**src/rtl/hazard_ctrl.sv**
```systemverilog
// hazard_ctrl: stall/flush control for the 5-stage pipeline with flush/multicycle sequencing and perf counters
module hazard_ctrl #(
  parameter int REG_AW       = 3,
  parameter int FLUSH_CYCLES = 2,
  parameter int MC_TIMEOUT   = 64,
  parameter int CNT_W        = 16
) (
  input  logic              clk,
  input  logic              reset,
  input  logic [REG_AW-1:0] id_rs1,
  input  logic [REG_AW-1:0] id_rs2,
  input  logic              id_use_rs1,
  input  logic              id_use_rs2,
  input  logic [REG_AW-1:0] ex_rd,
  input  logic              ex_regwrite,
  input  logic              ex_is_load,
  input  logic              branch_taken,
  input  logic              mc_start,
  input  logic              mc_done,
  output logic              dhazard,
  output logic              chazard,
  output logic              pc_hold,
  output logic              idex_bubble,
  output logic              mc_error,
  output logic [1:0]        state_o,
  output logic [CNT_W-1:0]  stall_cnt,
  output logic [CNT_W-1:0]  flush_cnt
);
  typedef enum logic [1:0] {RUN = 2'd0, FLUSH = 2'd1, MCWAIT = 2'd2} state_t;
  localparam logic [3:0] REM_RELOAD = 4'(FLUSH_CYCLES - 1);
  localparam logic [9:0] TO_LAST    = 10'(MC_TIMEOUT - 2);
  state_t           state_q, state_d;
  logic [3:0]       rem_q, rem_d;
  logic [9:0]       to_q, to_d;
  logic             err_q, err_d;
  logic [CNT_W-1:0] stall_q, stall_d, flush_q, flush_d;
  logic             load_use;
  assign load_use = ex_is_load & ex_regwrite & (ex_rd != '0) &
                    ((id_use_rs1 & (id_rs1 == ex_rd)) | (id_use_rs2 & (id_rs2 == ex_rd)));
  always_comb begin
    state_d     = state_q;
    rem_d       = rem_q;
    to_d        = to_q;
    err_d       = err_q;
    dhazard     = 1'b0;
    chazard     = 1'b0;
    pc_hold     = 1'b0;
    idex_bubble = 1'b0;
    case (state_q)
      RUN: begin
        if (branch_taken) begin
          chazard     = 1'b1;
          idex_bubble = 1'b1;
          if (FLUSH_CYCLES > 1) begin
            state_d = FLUSH;
            rem_d   = REM_RELOAD;
          end
        end else if (mc_start) begin
          if (!mc_done) begin
            dhazard = 1'b1;
            pc_hold = 1'b1;
            state_d = MCWAIT;
            to_d    = '0;
          end
        end else if (load_use) begin
          dhazard     = 1'b1;
          pc_hold     = 1'b1;
          idex_bubble = 1'b1;
        end
      end
      FLUSH: begin
        chazard     = 1'b1;
        idex_bubble = 1'b1;
        if (branch_taken) rem_d = REM_RELOAD;
        else if (rem_q <= 4'd1) state_d = RUN;
        else rem_d = rem_q - 4'd1;
      end
      MCWAIT: begin
        if (mc_done) state_d = RUN;
        else begin
          dhazard = 1'b1;
          pc_hold = 1'b1;
          to_d    = to_q + 10'd1;
          // exit on the cycle where the counter steps onto MC_TIMEOUT-1
          if (to_q >= TO_LAST) begin
            err_d   = 1'b1;
            state_d = RUN;
          end
        end
      end
      default: state_d = RUN;
    endcase
    if (reset) {dhazard, chazard, pc_hold, idex_bubble} = 4'b0;
    stall_d = (dhazard && !(&stall_q)) ? stall_q + 1'b1 : stall_q;
    flush_d = (chazard && !(&flush_q)) ? flush_q + 1'b1 : flush_q;
  end
  always_ff @(posedge clk) begin
    if (reset) begin
      state_q <= RUN;
      rem_q   <= '0;
      to_q    <= '0;
      err_q   <= 1'b0;
      stall_q <= '0;
      flush_q <= '0;
    end else begin
      state_q <= state_d;
      rem_q   <= rem_d;
      to_q    <= to_d;
      err_q   <= err_d;
      stall_q <= stall_d;
      flush_q <= flush_d;
    end
  end
  assign mc_error  = err_q;
  assign state_o   = state_q;
  assign stall_cnt = stall_q;
  assign flush_cnt = flush_q;
endmodule

```
**config.mk**
```make
export PLATFORM = asap7
export DESIGN_NAME = hazard_ctrl
export DESIGN_NICKNAME = d
export VERILOG_FILES = /design/src/rtl/hazard_ctrl.sv
export SDC_FILE = /design/constraint.sdc
export NUM_CORES = 1
export LEC_CHECK = 0
export BUFFER_PORTS_ARGS = -buffer_cell BUFx2_ASAP7_75t_R
export CORE_MARGIN = 1.5
export CORE_UTILIZATION = 57
export CORNER = WC
export DETAILED_ROUTE_END_ITERATION = 8
export PLACE_DENSITY = 0.82
export RECOVER_POWER = 50
export SLEW_MARGIN = 5
export SYNTH_ARGS = -nofsm -noshare
export SYNTH_HDL_FRONTEND = slang
export SYNTH_SLANG_ARGS = --single-unit
```
**constraint.sdc**
```tcl
# times in ps, capacitances in fF
create_clock -name clk -period 540 [get_ports clk]
set_clock_uncertainty 20 [all_clocks]
set_input_delay 0 -clock clk [delete_from_list [all_inputs] [get_ports clk]]
set_output_delay 0 -clock clk [all_outputs]
set_load 5 [all_outputs]
```
==> run_results.csv, run 1 <==
group,metric,value,unit
critical_path,worstSetupPathType,"flop to output port",
cts,cts_setup_buffers,0,
cells_and_area,layout.cells.non_filler,464,
cells_and_area,n_fill_cell,394,
detailed_routing,dr_total_vias,3143,
timing,drv_slew,0,
critical_path,path_cells,"INVx1 > OR5x1 > AO21x1 > NAND2x1 > AND2x2 > BUFx2",
critical_path,r2r-end,"flush_cnt[12]$_SDFFE_PP0P_",
critical_path,critPathArrivalTime,485,ps
yosys,netlist.area_leader.share,34.95,%
power,p_sw_share,25.06,%
timing,period_needed,505.1,ps
cells_and_area,drive_gt1_share,35.15,%
cells_and_area,num_antenna_cells,0,
power,seq_power_share,53.7,%
yosys,syn_inst,336,
die,die_x,11.47,um
critical_path,end_kind,"output port",
critical_path,startpoint,"state_o[1]$_SDFFE_PP0P_",
timing,fmax,1.980,GHz
detailed_routing,drc,0,
timing,hold_viol,0,
timing,final.setup.tns,0,ps
cts,root_buffer,"BUFx2",
timing,rsz0062_at_grt,"no",
critical_path,critPathCapture,"dhazard",
critical_path,required,520,ps
placed_design,dp_hpwl,600.8,um
critical_path,slowest_stage,"DFFHQNx1",
die,die_area,131.5,um^2
outcome,status,"finished, final reports clean",
yosys,synth.net_count,354,
timing,slew_headroom,60.80,%
cts,cts_resized,0,
power,comb_power_share,13.3,%
yosys,synth_largest_area_cell,"DFFHQNx1",
power,powerDensity,3359,mW/mm^2
yosys,synth.avg_cell_area,0.1217,um^2
die,core_area,68.23,um^2
detailed_routing,firstDrtPassIters,2,
global_route,grt_max_degree,22,
yosys,ys_top_cells_by_area,"DFFHQNx1 (35%), INVx1 (5.2%), OR3x1 (4.9%)",
detailed_routing,ant_nets,0,
die,num_rows,30,
cts,worstSkewPairLatency,87,ps
die,die_h,11.47,um
die,io_pins,57,
job,max_cap_violations,0,
critical_path,reg2reg_from,"flush_cnt[2]$_SDFFE_PP0P_",
detailed_routing,drt_iter0_drc,86,
timing,whs,6.601,ps
yosys,synth_seq_cells,49,
min_path,hp-class,"primary input to flop",
power,vdd_drop_max,1.719,mV
cts,cts_max_level,2,
detailed_routing,wl_per_cell,1.711,um
cells_and_area,synthToLayoutAreaGrowth,16.51,%
critical_path,startpoint_type,"flop",
yosys,yosysUniqueCellTypes,32,
placed_design,placedCellCount,445,
power,p_clk_share,33.1,%
critical_path,r2r_slack,35,ps
yosys,synth_warnings,1,
cts,cts_num_sinks,49,
yosys,synth_area,40.88,um^2
die,start_util,59.91,%
global_route,grt_first_pass_wirelength,1333,um
global_route,grt_pass1_vias,2923,
power,p_int,119.3,uW
placed_design,routabilityCongestion,0.5588,
cts,cts_buffers,5,
cts,cts_buffer_depth,2,
global_route,grtUsageTotal,7.380,%
cts,clkTransAtPathRegs,68,ps
timing,worst_pin_slew,125.4,ps
cts,cts_tree,"built",
global_route,grt.overflow.total,0,
detailed_routing,via_per_inst,6.774,
critical_path,critPathMaxStageDelay,93,ps
detailed_routing,wl,794,um
placed_design,port_buffers,56,
timing,timing.final.crit_share,93.54,%
critical_path,worstPathMaxFanout,7,
cells_and_area,nNetsFinal,421,
yosys,yosysSeqAreaShare,34.95,%
power,p_leak,0.6278,uW
power,p_switching,40.10,uW
timing,final-setup-viol-count,0,
critical_path,reg2reg_depth,6,
## worst min-delay path by stage
stage	end	startpoint	depth (start not counted)
after floorplan	state_o[0]$_SDFFE_PP0P_	branch_taken	2
after global placement	state_o[0]$_SDFFE_PP0P_	branch_taken	3
after detailed placement	state_o[0]$_SDFFE_PP0P_	branch_taken	3
after CTS	to_q[1]$_SDFFE_PP0P_	mc_done	5
after global routing	to_q[1]$_SDFFE_PP0P_	mc_done	5
final	to_q[1]$_SDFFE_PP0P_	mc_done	5
## cell families (layout without fill, tap and decap cells)
kind of cell | count (synthesis) | count (layout) | share of synthesized area [%]
XOR/XNOR | 12 | 12 | 4.743
AND/OR/NAND/NOR | 139 | 139 | 32.85
buffers and inverters | 72 | 140 | 10.24
AO/OA/AOI/OAI | 64 | 64 | 17.23
flip-flops | 49 | 49 | 34.95
## layout make-up
class,count,area (um^2),area share [%]
multi-input cells,215,22.41,47.05
flip-flops and latches,49,14.29,30.00
repair buffers,81,5.905,12.40
inverters,51,2.289,4.806
well taps,60,1.750,3.673
clock buffers,7,0.9185,1.928
clock inverters,1,0.07290,0.1530
## layout by cell type (no fill, tap or decap), types with 8 or more instances in the layout
master,Yosys,layout
BUFx2,16,86
INVx1,49,50
DFFHQNx1,49,49
OR3x1,23,23
AND3x1,21,21
AO21x1,17,17
NAND2x1,17,17
NOR2x1,16,16
OR4x1,15,15
OR5x1,15,15
OA21x2,15,15
AND2x2,10,10
OAI21x1,10,10
AOI21x1,8,8
## routing by layer
metal | track usage, % | wire [um] | up-vias
M1 | - | - | 1292
M2 | 16.69 | 307 | 1634
M3 | 14.46 | 384 | 191
M4 | 2.959 | 79 | 26
M5 | 1.726 | 22 | 0
M6 | 0 | 0 | 0
M7 | 0 | 0 | -
## registers in the layout, indices dropped and copies added, names as in the netlist
register,cells
mc_error,1
rem_q,4
flush_cnt,16
state_o,2
stall_cnt,16
to_q,10
## repair_timing
item,CTS,global route
setup endpoints to repair,0,0
endpoints found under the hold margin,23,0
hold buffers,11,0
## synth_stat cells
cell type / n
BUFx6f: 4
AND5x1: 4
INVx1: 49
OR3x1: 23
NOR2x1: 16
XNOR2x2: 4
DFFHQNx1: 49
NAND3x1: 2
AO32x1: 2
INVx5: 2
OAI22x1: 2
OR5x1: 15
OR2x2: 7
NAND2x1: 17
OA21x2: 15
OR4x1: 15
XNOR2x1: 1
AOI211x1: 4
OA211x2: 6
AND3x1: 21
NOR2x2: 1
OAI21x1: 10
BUFx2: 16
BUFx3: 1
XOR2x2: 7
AO21x1: 17
AND2x4: 1
AND2x2: 10
AND4x1: 5
AOI21x1: 8
OR2x6: 1
NOR3x1: 1
## stage by stage
step	setup slack, ps	power [uW]	area [um^2]	utilization (%)
final	34.90	160.0	47.63	69.81
after global routing	10.58	164.5	47.63	69.81
after CTS	36.58	160.9	47.69	69.89
after detailed placement	44.22	109.7	45.90	67.27
after global placement	51.94	109.5	45.90	67.27
after floorplan	43.49	105.0	40.88	-
## power groups by stage
stage               combinational, uW  clock, uW  sequential (uW)
global placement                 20.1          0             89.4
global route                     22.2       56.3             86.0
finish                           21.2       52.9             85.9
detailed placement               20.3          0             89.4
floorplan                        15.5          0             89.5
CTS                              21.3       53.8             85.9
## worst max-delay path: cells and delay by family, from the launching register on
family | cells | cell delay [ps]
and+or+nand+nor | 3 | 164
DFF | 1 | 93
buffers and inverters | 2 | 84
AOI/OAI and AO/OA | 1 | 56
Note: power is estimated with default switching activity, not from simulation.
==> run 2: changes to the inputs <==
--- a/config.mk
+++ b/config.mk
@@ -10,7 +10,7 @@
 export CORE_UTILIZATION = 57
 export CORNER = WC
 export DETAILED_ROUTE_END_ITERATION = 8
-export PLACE_DENSITY = 0.82
+export PLACE_DENSITY = 0.93
 export RECOVER_POWER = 50
 export SLEW_MARGIN = 5
 export SYNTH_ARGS = -nofsm -noshare
==> run 2 against run 1 <==
Against the previous run: flip-flop and latch count is the same; clock power shrank 26%; worst setup slack lost 13 ps; sequential share of layout area grew 0.33 points; global-route usage is essentially flat; sequential power is essentially flat; critical path depth is the same; register-to-register slack lost 13 ps; critical path type is now flop to flop; largest power group unchanged.
==> run_results.csv, run 2 (synthesis gave the netlist of run 1 again) <==
group,metric,value,unit
cts,cts_tree,"built",
cts,root_buffer,"BUFx2",
cells_and_area,nNetsFinal,419,
timing,drv_slew,0,
cells_and_area,drive_gt1_share,35.32,%
detailed_routing,ant_nets,0,
cts,cts_max_level,2,
timing,timing.final.crit_share,95.90,%
cts,worstSkewPairLatency,89,ps
detailed_routing,firstDrtPassIters,4,
timing,final-setup-viol-count,0,
die,die_area,131.5,um^2
critical_path,r2r-end,"stall_cnt[7]$_SDFFE_PP0P_",
placed_design,port_buffers,56,
detailed_routing,wl,785,um
placed_design,dp_hpwl,604.3,um
job,max_cap_violations,0,
min_path,holdPathEnd,"stall_cnt[7]$_SDFFE_PP0P_",
cts,clkTransAtPathRegs,73,ps
timing,hold_viol,0,
min_path,holdCritStartpoint,"reset",
global_route,grt_pass1_vias,3029,
outcome,status,"finished, final reports clean",
cts,cts_setup_buffers,0,
critical_path,critPathMaxStageDelay,110,ps
critical_path,reg2reg_depth,6,
critical_path,slowest_stage,"DFFHQNx1",
die,num_rows,30,
critical_path,crit_family,"simple AND/OR/NAND/NOR gates",
critical_path,path_cells,"OR5x1 > OR4x2 > NOR2x2 > OR5x1 > OR3x1 > AND3x1",
detailed_routing,drt_iter0_drc,84,
timing,rsz0062_at_grt,"no",
die,io_pins,57,
die,core_area,68.23,um^2
min_path,worstHoldPathCells,5,
critical_path,crit_buf_inv,0,
power,vdd_drop_max,1.189,mV
detailed_routing,drc,0,
placed_design,placed_cell_area,45.68,um^2
critical_path,worstPathMaxFanout,9,
cts,cts_num_sinks,49,
cells_and_area,synthToLayoutAreaGrowth,15.23,%
cells_and_area,n_fill_cell,369,
global_route,grtUsageTotal,7.358,%
cells_and_area,stdcell_area,47.11,um^2
timing,fmax,1.931,GHz
global_route,grt_max_degree,22,
power,p_leak,0.6191,uW
cells_and_area,layout_commonest_cell,"BUFx2",
critical_path,startpoint_type,"flop",
timing,final.setup.tns,0,ps
critical_path,reg2reg_from,"stall_cnt[4]$_SDFFE_PP0P_",
min_path,hp-class,"primary input to flop",
cts,cts_buffer_depth,2,
critical_path,r2r_slack,22,ps
cells_and_area,mostFrequentLayoutCells,"BUFx2 (84), INVx1 (49), DFFHQNx1 (49)",
timing,period_needed,517.9,ps
die,die_x,11.47,um
critical_path,worstSetupPathType,"flop to flop",
die,die_h,11.47,um
timing,worst_pin_slew,135.6,ps
cts,cts_buffers,5,
global_route,grt_first_pass_wirelength,1335,um
detailed_routing,wl_per_cell,1.699,um
critical_path,required,586,ps
critical_path,critPathArrivalTime,564,ps
critical_path,end_kind,"flop",
power,powerDensity,3098,mW/mm^2
detailed_routing,dr_total_vias,3165,
critical_path,cpMostUsedCell,"OR5x1",
detailed_routing,via_per_inst,6.851,
global_route,grt.overflow.total,0,
placed_design,routabilityCongestion,0.5381,
die,start_util,59.91,%
cells_and_area,num_antenna_cells,0,
timing,slew_headroom,57.62,%
-- run 2: how the worst max path moves through the flow --
stage,slack [ps],depth (start not counted),startpoint,end
after floorplan,43,7,flush_cnt[1]$_SDFFE_PP0P_,flush_cnt[3]$_SDFFE_PP0P_
after global placement,40,6,stall_cnt[4]$_SDFFE_PP0P_,stall_cnt[1]$_SDFFE_PP0P_
final,22,6,stall_cnt[4]$_SDFFE_PP0P_,stall_cnt[7]$_SDFFE_PP0P_
after detailed placement,33,6,stall_cnt[4]$_SDFFE_PP0P_,stall_cnt[7]$_SDFFE_PP0P_
after CTS,16,6,stall_cnt[4]$_SDFFE_PP0P_,stall_cnt[7]$_SDFFE_PP0P_
after global routing,7,6,flush_cnt[3]$_SDFFE_PP0P_,flush_cnt[1]$_SDFFE_PP0P_
-- run 2: timing repair --
action / in CTS / in global routing
hold buffers: 12 / 0
gates resized for setup: 0 / 1
setup endpoints to repair: 0 / 1
hold endpoints to repair: 26 / 0
-- run 2: where the power goes --
group	switching [uW]	leakage [uW]	internal (uW)
Clock	28.8	0.00896	10.1
Combinational	11.9	0.486	8.70
Sequential	0.698	0.124	85.1
Total	41.4	0.619	104
-- run 2: area by class of cell --
| cell class | instances | area (um^2) | area share (%) |
|---|---|---|---|
| multi-input combinational | 215 | 22.34 | 47.42 |
| timing repair buffer | 79 | 5.759 | 12.23 |
| clock inverter | 3 | 0.2624 | 0.5571 |
| tap | 60 | 1.750 | 3.714 |
| inverter | 51 | 2.347 | 4.983 |
| sequential | 49 | 14.29 | 30.33 |
| clock buffer | 5 | 0.3645 | 0.7738 |
-- run 2: worst reg2reg max path, delay by kind of cell (launching register included) --
| family | cells | stage delay (ps) |
|---|---|---|
| flops | 1 | 110 |
| simple gates | 6 | 366 |
-- run 2: metal layers --
layer	global-route usage [%]	routed length, um	up-vias
M1	-	-	1288
M2	16.40	298	1642
M3	14.62	377	208
M4	3.168	93	27
M5	1.480	15	0
M6	0	0	0
M7	0	0	-
-- run 2: through the flow --
stage | power, uW | hold WS [ps] | util [%] | cells | setup WS (ps)
after floorplan | 105.0 | -5.625 | - | 336 | 43.49
after global placement | 109.3 | 32.48 | 66.94 | 442 | 39.90
after detailed placement | 109.7 | 33.75 | 66.94 | 442 | 32.95
after CTS | 146.6 | 0.7180 | 69.15 | 462 | 15.52
after global routing | 150.2 | 2.909 | 69.04 | 462 | 7.249
final | 145.9 | 2.474 | 69.04 | 462 | 22.12
==> run 3: changes to the inputs <==
--- a/config.mk
+++ b/config.mk
@@ -5,9 +5,10 @@
 export SDC_FILE = /design/constraint.sdc
 export NUM_CORES = 1
 export LEC_CHECK = 0
+export ABC_AREA = 1
 export BUFFER_PORTS_ARGS = -buffer_cell BUFx2_ASAP7_75t_R
 export CORE_MARGIN = 1.5
-export CORE_UTILIZATION = 57
+export CORE_UTILIZATION = 58
 export CORNER = WC
 export DETAILED_ROUTE_END_ITERATION = 8
 export PLACE_DENSITY = 0.93
==> run 3 against run 2 <==
Against the previous run: total power grew 11%; wire length grew 8.8%; fmax shrank 0.32%; worst hold slack improved by 0.22 ps; combinational power grew 7%; cell count is 13% higher; via count rose by 6.9%; design area rose by 19%; critical endpoint is now pc_hold.
==> run_results.csv, run 3 <==
group,metric,value,unit
outcome,status,"finished, final reports clean",
die,die_x,12.21,um
yosys,synth_compound_area_share,23.62,%
yosys,synth.net_count,414,
power,comb_power_share,13.9,%
detailed_routing,wl,854,um
yosys,synth_flop_cell,"DFFHQNx1",
critical_path,r2r_slack,26,ps
cts,cts_num_sinks,49,
cells_and_area,mostFrequentLayoutCells,"BUFx2 (73), INVx1 (72), DFFHQNx1 (49)",
placed_design,dp_hpwl,667.6,um
detailed_routing,wl_per_cell,1.630,um
critical_path,startpoint_type,"flop",
yosys,syn_inst,396,
critical_path,slowest_stage,"DFFHQNx1",
timing,rsz0062_at_grt,"no",
job,max_cap_violations,0,
power,p_sw_share,26.29,%
cells_and_area,drive_gt1_share,31.88,%
min_path,hp-class,"primary input to flop",
critical_path,end_kind,"output port",
yosys,synth_fa_ha_area_share,0,%
cells_and_area,final_util,68.40,%
min_path,worstHoldPathCells,5,
critical_path,path_cells,"INVx2 > AND3x1 > INVx1 > AOI21x1 > BUFx4 > BUFx2",
critical_path,worstSetupPathType,"flop to output port",
critical_path,reg2reg_from,"flush_cnt[0]$_SDFFE_PP0P_",
timing,worst_slack,20.48,ps
cts,clkTransAtPathRegs,68,ps
yosys,synthTopCellsByCount,"INVx1 (65), DFFHQNx1 (49), NAND2x1 (42)",
yosys,synth_largest_area_cell,"DFFHQNx1",
timing,drv_slew,0,
cells_and_area,multi_input_area,30.09,um^2
detailed_routing,dr_total_vias,3384,
cells_and_area,synthToLayoutAreaGrowth,13.72,%
yosys,ys_top_cells_by_area,"DFFHQNx1 (29%), OAI21x1 (9.0%), NAND2x1 (7.5%)",
cts,cts_buffers,5,
cells_and_area,n_fill_cell,383,
yosys,synth-simple-area-share,31.00,%
yosys,netlist.area_leader.share,29.05,%
timing,timing.final.crit_share,96.21,%
cts,root_buffer,"BUFx2",
detailed_routing,drt_iter0_drc,74,
die,die_h,12.21,um
cts,worstSkewPairLatency,87,ps
detailed_routing,firstDrtPassIters,2,
yosys,async_reset_ff_share,0,%
yosys,synth_most_common_cell,"INVx1",
die,die_area,149.1,um^2
cts,cts_max_level,2,
placed_design,pre_cts_slack,18.51,ps
power,p_switching,42.52,uW
timing,final-setup-viol-count,0,
die,io_pins,57,
detailed_routing,m2_length,312,um
cells_and_area,seqCellArea,14.29,um^2
yosys,yosysUniqueCellTypes,34,
placed_design,routabilityCongestion,0.5307,
die,core_area,81.79,um^2
die,num_rows,33,
timing,fmax,1.925,GHz
critical_path,required,520,ps
timing,hold_viol,0,
power,powerDensity,2890,mW/mm^2
critical_path,critPathArrivalTime,500,ps
power,p_int,118.5,uW
global_route,grt_first_pass_wirelength,1454,um
global_route,grt_pass1_vias,3226,
yosys,synth_xor_xnor_area_share,6.520,%
global_route,grt.overflow.total,0,
timing,worst_pin_slew,218.7,ps
timing,period_needed,519.5,ps
detailed_routing,m4_wirelength,83,um
min_path,holdPathEnd,"to_q[0]$_SDFFE_PP0P_",
detailed_routing,route.m3.wl,439,um
min_path,holdCritStartpoint,"mc_start",
power,p_clk_share,32.9,%
critical_path,reg2reg_depth,9,
detailed_routing,drc,0,
placed_design,port_buffers,56,
cts,cts_buffer_depth,2,
power,vdd_drop_max,1.483,mV
yosys,synth.avg_cell_area,0.1242,um^2
cells_and_area,num_antenna_cells,0,
critical_path,worstPathMaxFanout,17,
critical_path,critPathMaxStageDelay,102,ps
yosys,synth_warnings,1,
die,start_util,60.14,%
yosys,synth_area,49.19,um^2
yosys,synth_comb_area_leader,"simple AND/OR/NAND/NOR gates",
critical_path,r2r-end,"flush_cnt[11]$_SDFFE_PP0P_",
yosys,synth_seq_cells,49,
power,seq_power_share,53.1,%
global_route,grt_max_degree,24,
power,p_leak,0.6934,uW
timing,final.setup.tns,0,ps
global_route,grtUsageTotal,7.149,%
yosys,yosysSeqAreaShare,29.05,%
cells_and_area,layout_commonest_cell,"BUFx2",
detailed_routing,via_per_inst,6.458,
cts,cts_tree,"built",
timing,slew_headroom,31.67,%
detailed_routing,ant_nets,0,
cells_and_area,nNetsFinal,475,
run 3: cell count changes after synthesis, moves of 13 or more:
cell	previous run	this run
OR5x1	15	0
NAND2x1	17	42
OR4x1	15	2
OR3x1	23	2
INVx1	49	65
NAND3x1	2	19
AOI21x1	8	31
OAI21x1	10	38
run 3: worst max-delay path by stage:
stage	from	end	slack (ps)	cells past startpoint
floorplan	flush_cnt[0]$_SDFFE_PP0P_	flush_cnt[2]$_SDFFE_PP0P_	55	10
global placement	flush_cnt[0]$_SDFFE_PP0P_	flush_cnt[11]$_SDFFE_PP0P_	31	8
detailed placement	flush_cnt[0]$_SDFFE_PP0P_	flush_cnt[11]$_SDFFE_PP0P_	19	8
CTS	flush_cnt[0]$_SDFFE_PP0P_	flush_cnt[11]$_SDFFE_PP0P_	7	8
global route	state_o[1]$_SDFFE_PP0P_	pc_hold	1	6
finish	state_o[1]$_SDFFE_PP0P_	pc_hold	20	6
run 3: final cells by class:
| type | count | share of cell area (%) |
|---|---|---|
| clock inverters | 1 | 0.1303 |
| inverters | 73 | 5.734 |
| clock buffers | 7 | 1.642 |
| repair buffers | 72 | 9.721 |
| well taps | 66 | 3.440 |
| multi-input cells | 256 | 53.79 |
| flip-flops and latches | 49 | 25.54 |
run 3: repair_timing:
| item | 4_1_cts | 5_1_grt |
|---|---|---|
| pin swaps | 0 | 1 |
| setup buffers | 1 | 5 |
| hold endpoints to repair | 25 | 0 |
| setup endpoints to repair | 2 | 15 |
| gates resized for setup | 1 | 1 |
| hold buffers | 5 | 0 |
run 3: critical path: cells and delay by family (launching register included):
| kind | cells | cell delay [ps] |
|---|---|---|
| buffers and inverters | 4 | 217 |
| DFF | 1 | 102 |
| and+or+nand+nor | 1 | 62 |
| AOI/OAI and AO/OA | 1 | 22 |
run 3: logic make-up (layout without fill, tap and decap cells):
| logic type | after synthesis | count (layout) |
|---|---|---|
| AOI/OAI and AO/OA | 101 | 101 |
| xor gates and xnor gates | 20 | 20 |
| buffers and inverters | 91 | 153 |
| DFF | 49 | 49 |
| and+or+nand+nor | 135 | 135 |
run 3: routing by layer:
metal / GRT usage (%) / up-vias / part of all wire [%]
M1: - / 1381 / -
M2: 15.41 / 1805 / 37
M3: 15.15 / 168 / 51
M4: 2.154 / 28 / 9.7
M5: 1.807 / 2 / 2.1
M6: 0 / 0 / 0
M7: 0 / - / 0
run 3: stage by stage:
step           hold slack [ps]  power, uW  area, um^2  std cells
3_5_place_dp             39.03      111.2       54.14        505
6_report                 2.695      161.7       55.94        524
5_1_grt                 0.5312      165.6       55.94        524
4_1_cts                 0.9860      161.7       55.58        519
3_3_place_gp             37.61      110.9       54.14        505
2_1_floorplan            7.055      106.9       49.19        396
run 3: power by group through the flow:
stage / Sequential (uW) / Combinational, uW / Clock, uW
global route: 86.0 / 23.6 / 55.9
global placement: 89.6 / 21.4 / 0
detailed placement: 89.6 / 21.6 / 0
finish: 85.9 / 22.5 / 53.3
floorplan: 89.5 / 17.4 / 0
CTS: 86.0 / 22.3 / 53.5
